`config.mk`:
```
export PLATFORM = asap7
export DESIGN_NAME = pulse_gate_ctrl
export DESIGN_NICKNAME = d
export VERILOG_FILES = /design/src/rtl/pulse_gate_ctrl.sv
export SDC_FILE = /design/constraint.sdc
export NUM_CORES = 1
export LEC_CHECK = 0
export ABC_AREA = 1
export BUFFER_PORTS_ARGS = -buffer_cell BUFx2_ASAP7_75t_R
export CORE_MARGIN = 1
export CORE_UTILIZATION = 56
export CORNER = WC
export CTS_CLUSTER_SIZE = 24
export DETAILED_ROUTE_END_ITERATION = 7
export PLACE_DENSITY = 0.76
export RECOVER_POWER = 25
export SLEW_MARGIN = 20
export SYNTH_ARGS = -nofsm -noshare
export SYNTH_HDL_FRONTEND = slang
export SYNTH_SLANG_ARGS = --single-unit
```
`constraint.sdc`:
```
# times in ps, capacitances in fF
create_clock -name clk -period 890 [get_ports clk]
set_input_delay 178 -clock clk [delete_from_list [all_inputs] [get_ports clk]]
set_output_delay 178 -clock clk [all_outputs]
set_load 3 [all_outputs]
```
`src/rtl/pulse_gate_ctrl.sv`:
```
// Gated pulse-frequency measurement controller.
// The raw pulse input is synchronized into clk, and its rising edges are
// counted over a fixed window of GATE_CYCLES clocks. The result is then
// published on countOut together with a one-cycle countValid strobe.
// The controller runs one-shot on start, or back-to-back while contMode is high.
//
// state | meaning
// IDLE  | waiting for start or contMode
// ARM   | clear gate timer, edge counter and saturation flag
// GATE  | window open, count synchronized rising edges
// DONE  | latch result, strobe countValid, rearm or go idle
module pulse_gate_ctrl #(
  parameter int GATE_CYCLES = 100000000,
  parameter int GATE_W      = 27,
  parameter int CNT_W       = 16
) (
  input  logic             clk,
  input  logic             reset,
  input  logic             start,
  input  logic             contMode,
  input  logic             pulseIn,
  output logic             busy,
  output logic [CNT_W-1:0] countOut,
  output logic             countValid,
  output logic             overflow
);

  typedef enum logic [1:0] {IDLE, ARM, GATE, DONE} state_t;

  localparam logic [GATE_W-1:0] GATE_LAST = GATE_W'(GATE_CYCLES - 1);
  localparam logic [CNT_W-1:0]  CNT_MAX   = '1;

  state_t            state;
  state_t            state_nxt;
  logic              s1;
  logic              s2;
  logic              s3;
  logic              pulse_edge;
  logic [GATE_W-1:0] gate_timer;
  logic [CNT_W-1:0]  edge_cnt;
  logic              ovf;

  assign pulse_edge = s2 & ~s3;

  // Three-flop synchronizer; the third flop provides the previous level for edge detection.
  always_ff @(posedge clk or posedge reset) begin
    if (reset) begin
      s1 <= 1'b0;
      s2 <= 1'b0;
      s3 <= 1'b0;
    end else begin
      s1 <= pulseIn;
      s2 <= s1;
      s3 <= s2;
    end
  end

  // State register.
  always_ff @(posedge clk or posedge reset) begin
    if (reset) state <= IDLE;
    else       state <= state_nxt;
  end

  // Next-state decode.
  always_comb begin
    state_nxt = state;
    case (state)
      IDLE:    if (start || contMode) state_nxt = ARM;
      ARM:     state_nxt = GATE;
      GATE:    if (gate_timer == GATE_LAST) state_nxt = DONE;
      DONE:    state_nxt = contMode ? ARM : IDLE;
      default: state_nxt = IDLE;
    endcase
  end

  // Gate timer and saturating edge counter.
  // Edges seen outside the gate window are ignored.
  always_ff @(posedge clk or posedge reset) begin
    if (reset) begin
      gate_timer <= '0;
      edge_cnt   <= '0;
      ovf        <= 1'b0;
    end else begin
      case (state)
        ARM: begin
          gate_timer <= '0;
          edge_cnt   <= '0;
          ovf        <= 1'b0;
        end
        GATE: begin
          gate_timer <= gate_timer + GATE_W'(1);
          if (pulse_edge) begin
            if (edge_cnt == CNT_MAX) ovf <= 1'b1;
            else                     edge_cnt <= edge_cnt + CNT_W'(1);
          end
        end
        default: ;
      endcase
    end
  end

  // Registered outputs. The result is latched while in DONE; busy tracks the state being entered.
  always_ff @(posedge clk or posedge reset) begin
    if (reset) begin
      busy       <= 1'b0;
      countOut   <= '0;
      overflow   <= 1'b0;
      countValid <= 1'b0;
    end else begin
      busy       <= (state_nxt != IDLE);
      countValid <= (state == DONE);
      if (state == DONE) begin
        countOut <= edge_cnt;
        overflow <= ovf;
      end
    end
  end

endmodule

```
* After elaboration in Yosys (flattened, before gate mapping) *
Cells that the tools add are included.

operators by class
  $add $sub $neg = 2
  equal/unequal tests = 8
  multiplexer cells = 11
  bitwise operators = 2
  reduce and logical (&&, ||, !) cells = 6

operators by type and width
  kind                                                                   count
  27-bit one-hot mux with 2 select lines                                 1
  16-bit two-way mux                                                     2
  16-bit one-hot mux with 2 select lines                                 1
  27-bit by 1-bit adder with 27-bit output, second input constant        1
  27-bit equality test, second input constant                            1
  16-bit by 1-bit adder with 16-bit output, second input constant        1
  16-bit equality test, second input constant                            1
  2-bit one-hot mux with 4 select lines                                  1
  2-bit inequality test, second input constant                           3
  3-bit AND reduction                                                    2
  2-bit equality test, second input constant                             2
  2-bit two-way mux                                                      2
  2-bit nonzero test                                                     2
  1-bit two-way mux                                                      3
  2-bit by 1-bit equality test with 1-bit output, second input constant  1
  2-bit logical NOT                                                      1
  1-bit one-hot mux with 2 select lines                                  1
  1-bit AND                                                              1
  1-bit logical OR                                                       1
  1-bit inverter                                                         1

word-level totals
  bits in registers = 68
  input port bits = 5
  output and inout bits = 19
  logic and storage cells = 40

* Logic depth before layout (Yosys ltp) *
Gate-level depths: netlist of run 1.

  word-level depth = 4
  depth in mapped cells = 9
  mapped depth without buffers = 8

* Worst setup path after synthesis of run 1 *
No wires, ideal clock.

  path kind = register -> register
  start point = register state[1]
  end point = register busy
  setup time = 39.0 ps
  arrival = 362.2 ps
  required time = 851.0 ps
  setup slack = 488.8 ps
  stages on the path, launching flop included = 9
  cells stage by stage = DFFASRHQNx1 -> INVx2 -> NAND2x2 -> INVx2 -> BUFx3 -> AND3x1 -> AND3x1 -> AOI21x1 -> NAND2x1

between the ends
  word-level cells in the longest chain between the ends = 3
  elaborated cells between the ends (all ways) = 8
  classes of those cells = eq/ne (3); mux (3); reduce/logical (2)

ends and longest elaborated chain
  element                                      line  source
  from (decl)                                  33    state_t state;
  from (signal assigned)                       61    else state <= state_nxt;
  2-bit equality test (tied with other cells)  67    case (state)
  2-bit one-hot mux with 4 select lines *      67
  2-bit nonzero test *                         110   busy <= (state_nxt != IDLE);
  to (signal assigned)                         110
  to (decl)                                    22    output logic busy,

Mark *: on every way between the ends. The rest lies on a longest branch, timed or not.
A chain may end at the register's enable or synchronous reset.

* Worst setup path in the final report of run 1 *
  start point = register state[1]
  end point = register edge_cnt[13]

between the ends
  word-level cells in the longest chain between the ends = 3
  elaborated cells between the ends (all ways) = 7
  classes of those cells = eq/ne (4); mux (1); reduce/logical (2)

ends and longest elaborated chain
  element                                                                                       line  source
  2-bit equality test / 2-bit by 1-bit equality test with 1-bit output (equally long branches)  84    case (state)
  2-bit inequality test (no source line) / 2-bit nonzero test (equally long branches)           n/a
  3-bit AND reduction (no source line)                                                          n/a
  to (signal assigned)                                                                          94    else edge_cnt <= edge_cnt + CNT_W'(1);
  to (decl)                                                                                     40    logic [CNT_W-1:0] edge_cnt;

Parallel ways exist; a longest one is shown, timed or not.

==> impl_metrics.yaml, run 1 <==
drt:
  totalWireLength_um: 1010
  drtPass1Iterations: 2
  post-route-drc-count: 0
  final_antenna_net_count: 0
  drtIter0Drc: 102
  via_per_inst: 6.41
  via_count: 4135
  wire_per_inst_um: 1.57
timing:
  max_freq_ghz: 1.61
  max_slew_margin_pct: -74.3
  fin_skew_ps: 10.6
  hold_viol_final: 0
  worst_slew_pin_slew_ps: 558
  fin_crit_sh_pct: 69.9
  finalSetupViolCount: 0
  slew_violations: 42
  tns_ps: 0
  layout_min_cycle_time_ps: 622
  rsz0062_at_grt: "false"
layout:
  area_growth_pct: 12.0
  final_cell_area_um2: 68.2
  fin_nets: 570
  finalNonFillerCells: 645
  drive_above_1_share_pct: 12.5
  diodes: 0
setup_path:
  r2r_start: "state[1]"
  rr_endpoint: "edge_cnt[13]"
  r2r_cells: 7
  path_max_fanout: 23
  worstPathRequired_ps: 953
  regToRegSetupSlack_ps: 268
  end_kind: "flip-flop"
  arrival_ps: 685
  worstSetupPathType: "reg -> reg"
  cp-start-kind: "flip-flop"
power_and_ir_drop:
  total_power_w: 0.000172
  leakagePower_nw: 650
  ir_drop_mv: 1.67
  clkPwrFrac_pct: 24.3
  power.share.combinational_pct: 38.8
  powerDensity_nw_per_um2: 2520
  p_switching_w: 0.0000813
  p_seq_share_pct: 36.9
  p_int_w: 0.0000902
  swShare_pct: 47.2
global_routing:
  first_global_vias: 3793
  grt_pass1_wl_um: 1730
  grt_overflow: 0
  grt_use_total_pct: 8.70
  grt_max_degree: 42
clocking:
  cts.sinks: 68
  cts_tree: "built"
  cts-htree-levels: 3
  cts_buffer_depth: 2
  ctsResizeCount: 0
  cts_inserted_buffers: 9
  cts_hold_buf: 0
  post-cts-setup-buffers: 0
  path_clk_slew_ps: 57
  cts_root_buf: "BUFx2"
  clock_latency_ps: 99
outcome:
  failed_checks: "max-slew violations"
  outcome: "complete, but fails checks"
synthesis:
  synth.area.top_cells: "DFFASRHQNx1, NOR2x1, NAND2x1"
  ys_types: 28
  ys_warn_count: 1
  syn-cell-area_um2: 60.9
  synthCells: 473
  synth_top_area_share_pct: 42.3
  synth_seq_area_share_pct: 42.3
  synth.avg_cell_area_um2: 0.129
  synth_largest_area_cell: "DFFASRHQNx1"
  synth_seq_cells: 68
place:
  gp_congestion: 0.498
  hpwl_um: 752
  postPlaceCellArea_um2: 66.8
  numPortBuffers: 23
  place_inst: 630
floorplanning:
  die_h_um: 12.4
  core-area_um2: 106
  start_util_pct: 57.2
  dieArea_um2: 154
  rows: 38
  ios: 24
  die_x_um: 12.4
min_path:
  min_to: "s2"
  hp-start: "s1"
  hp-class: "reg -> reg"
  hold_path_depth: 1
job:
  cap_violations: 0
-- registers in the layout (all words and copies together), names as in the netlist --
| signal | count |
|---|---|
| busy | 1 |
| countOut | 16 |
| countValid | 1 |
| edge_cnt | 16 |
| gate_timer | 27 |
| overflow | 1 |
| ovf | 1 |
| s1 | 1 |
| s2 | 1 |
| s3 | 1 |
| state | 2 |
-- placed cells by master (no fill, tap or decap), drive strengths merged --
master      n
AND2        8
AND3       17
AND4        3
AO21       37
AO32        2
AOI21      10
AOI211      1
BUF        39
DFFASRHQN  68
INV        77
NAND2      80
NAND3       7
NOR2       99
NOR3        1
OA21        5
OAI21      31
OAI22       1
OR2         1
OR3        11
TIEHI      68
XNOR2       1
XOR2        2
-- power groups by stage --
stage	Clock (W)	Combinational, W	Sequential (W)
finish	0.0000418	0.0000668	0.0000635
floorplan	0	0.0000650	0.0000629
CTS	0.0000424	0.0000668	0.0000634
global route	0.0000451	0.0000705	0.0000641
detailed placement	0	0.0000666	0.0000650
global placement	0	0.0000657	0.0000648
-- worst max-delay path: stages (launching register included) --
cell	delay, ps
DFFASRHQNx1	132
INVx2	34
NAND2x2	96
NOR2x1	56
AOI21x1	101
BUFx3	103
NAND2x1	32
OAI21x1	17
-- layer usage --
| metal | wire length, µm | share of wire, % | GRT usage (%) | up-vias |
|---|---|---|---|---|
| M1 | - | - | - | 1584 |
| M2 | 380 | 38 | 19.9 | 2318 |
| M3 | 523 | 52 | 17.9 | 206 |
| M4 | 83 | 8.2 | 2.24 | 27 |
| M5 | 25 | 2.5 | 2.61 | 0 |
| M6 | 0 | 0 | 0 | 0 |
| M7 | 0 | 0 | 0 | - |
-- per-stage QoR --
stage / setup WS [ps] / util (%) / hold WS [ps]
floorplan: 402 / - / 67.2
global placement: 309 / 62.8 / 68.0
detailed placement: 290 / 62.8 / 68.7
CTS: 281 / 64.1 / 67.6
global route: 249 / 64.1 / 58.0
finish: 268 / 64.1 / 67.5
-- cells in the mapped netlist --
cell	count
AOI21x1	10
XOR2x2	2
BUFx6f	2
AND3x1	17
OA21x2	5
OR3x1	11
NOR3x1	1
OAI22x1	1
OAI21x1	31
NAND3x1	7
BUFx3	4
NAND2x1	76
AND4x1	3
INVx2	3
AND2x2	8
INVx1	71
DFFASRHQNx1	68
XNOR2x2	1
AO21x1	37
NOR2x1	94
TIEHIx1	1
NAND2x2	4
OR2x2	1
AO32x1	2
BUFx2	6
BUFx4f	1
NOR2x2	5
AOI211x1	1
-- area by class of cell --
class,count,area [µm²]
clock inverters,3,0.248
multi-input cells,317,30.6
tie cells,68,2.97
inverters,74,3.28
well taps,76,2.22
flip-flops and latches,68,25.8
fillers,600,38.2
clock buffers,12,1.11
repair buffers,27,1.98
-- how the worst max path moves through the flow --
stage | startpoint | endpoint | slack (ps) | cells after the start
after detailed placement | state[1] | edge_cnt[11] | 290 | 7
final | state[1] | edge_cnt[13] | 268 | 7
after global placement | state[1] | edge_cnt[13] | 309 | 7
after floorplan | reset | busy | 402 | 1
after CTS | state[1] | edge_cnt[13] | 281 | 7
after global routing | state[1] | edge_cnt[9] | 249 | 7
-- kinds of logic (layout without fill, tap and decap cells) --
group                  after synthesis  in the layout  share of synthesized area (%)
other                                1             68                         0.0719
XOR/XNOR                             3              3                          0.790
flip-flops                          68             68                           42.3
AND/OR/NAND/NOR                    227            227                           34.5
AO/OA/AOI/OAI                       87             87                           14.9
buffers and inverters               87            116                           7.35
Power figures use the tool's default switching activity.
==> run 2, diff against run 1 <==
==> constraint.sdc (replaced) <==
# times in ps, capacitances in fF
create_clock -name clk -period 578 [get_ports clk]
set_input_delay 115.6 -clock clk [delete_from_list [all_inputs] [get_ports clk]]
set_output_delay 115.6 -clock clk [all_outputs]
set_load 3 [all_outputs]
==> impl_metrics.yaml, run 2 (synthesis gave the netlist of run 1 again) <==
clocking:
  cts_tree: "built"
  cts_root_buf: "BUFx2"
  clock_latency_ps: 98
  cts_inserted_buffers: 9
  path_clk_slew_ps: 55
  cts_buffer_depth: 2
  cts_hold_buf: 0
  post-cts-setup-buffers: 0
  ctsResizeCount: 0
  cts.sinks: 68
  cts-htree-levels: 3
power_and_ir_drop:
  total_power_w: 0.000266
  ir_drop_mv: 2.10
  powerDensity_nw_per_um2: 3880
  leakagePower_nw: 655
min_path:
  hp-class: "in -> reg"
  hp-start: "pulseIn"
timing:
  whs_ps: 35.9
  max_freq_ghz: 2.06
  max_slew_margin_pct: -67.6
  layout_min_cycle_time_ps: 484
  tns_ps: 0
  slew_violations: 40
  fin_crit_sh_pct: 83.8
  setup_slack_ps: 93.6
  finalSetupViolCount: 0
  worst_slew_pin_slew_ps: 536
  hold_viol_final: 0
  fin_skew_ps: 10.7
  rsz0062_at_grt: "false"
drt:
  post-route-drc-count: 0
  drtIter0Drc: 110
  via_count: 4080
  wire_per_inst_um: 1.61
  via_per_inst: 6.29
  totalWireLength_um: 1040
  drtPass1Iterations: 3
  final_antenna_net_count: 0
layout:
  drive_above_1_share_pct: 13.1
  final_common_cell: "NOR2x1"
  mostFrequentLayoutCells: "NOR2x1, NAND2x1, INVx1"
  post-route-util_pct: 64.4
  largest_reg_flops: 27
  area_growth_pct: 12.5
  largest_registers: "gate_timer (27), countOut (16), edge_cnt (16)"
  fin_nets: 573
  diodes: 0
  largest_register: "gate_timer"
place:
  numPortBuffers: 23
  gp_congestion: 0.514
  pre_cts_ws_ps: 106
  hpwl_um: 770
floorplanning:
  die_h_um: 12.4
  ios: 24
  start_util_pct: 57.2
  die_x_um: 12.4
  dieArea_um2: 154
  core-area_um2: 106
  rows: 38
global_routing:
  grt_pass1_wl_um: 1730
  grt_use_total_pct: 8.71
  grt_max_degree: 40
  first_global_vias: 3754
  grt_overflow: 0
setup_path:
  cp-start-kind: "flip-flop"
  r2r_start: "state[1]"
  path_max_fanout: 9
  end_kind: "flip-flop"
  arrival_ps: 548
  worstPathRequired_ps: 642
  worstSetupPathType: "reg -> reg"
  startpoint: "state[1]"
outcome:
  outcome: "complete, but fails checks"
  failed_checks: "max-slew violations"
job:
  cap_violations: 0
run 2: cell type report:
type | instances | area [µm²]
timing repair buffer | 30 | 2.30
clock buffer | 11 | 0.904
multi-input combinational | 317 | 30.6
clock inverter | 5 | 0.437
tap | 76 | 2.22
fill | 583 | 37.9
tie | 68 | 2.97
sequential | 68 | 25.8
inverter | 74 | 3.28
run 2: layer usage:
metal	global-route usage, %	vias to the layer above	routed length (µm)
M1	-	1591	-
M2	20.3	2290	394
M3	18.1	178	547
M4	2.21	21	81
M5	1.91	0	18
M6	0	0	0
M7	0	-	0
run 2: through the flow:
stage	cells	area [µm²]
2_1_floorplan	540	63.8
3_3_place_gp	632	67.1
3_5_place_dp	632	67.1
4_1_cts	648	68.4
5_1_grt	649	68.5
6_report	649	68.5
run 2: worst paths after layout:
kind,end,slack (ps),cells after the start
max,busy,94,8
min,s1,36,2
max reg2reg,busy,94,8
min reg2reg,s2,68,1
max in group asynchronous,edge_cnt[9],164,3
min in group asynchronous,gate_timer[5],159,2
run 2: power by group:
part	total, W	internal [W]	switching, W
sequential	0.0000975	0.0000847	0.0000127
clock	0.0000630	0.0000219	0.0000411
combinational	0.000105	0.0000304	0.0000746
run 2: worst max-delay path, stage by stage (launching register included):
cell and delay, ps:
DFFASRHQNx1 138, INVx2 36, NAND2x2 41, INVx2 55, BUFx2 59, AND3x1 44
AND3x1 40, AOI21x1 20, NAND2x1 18
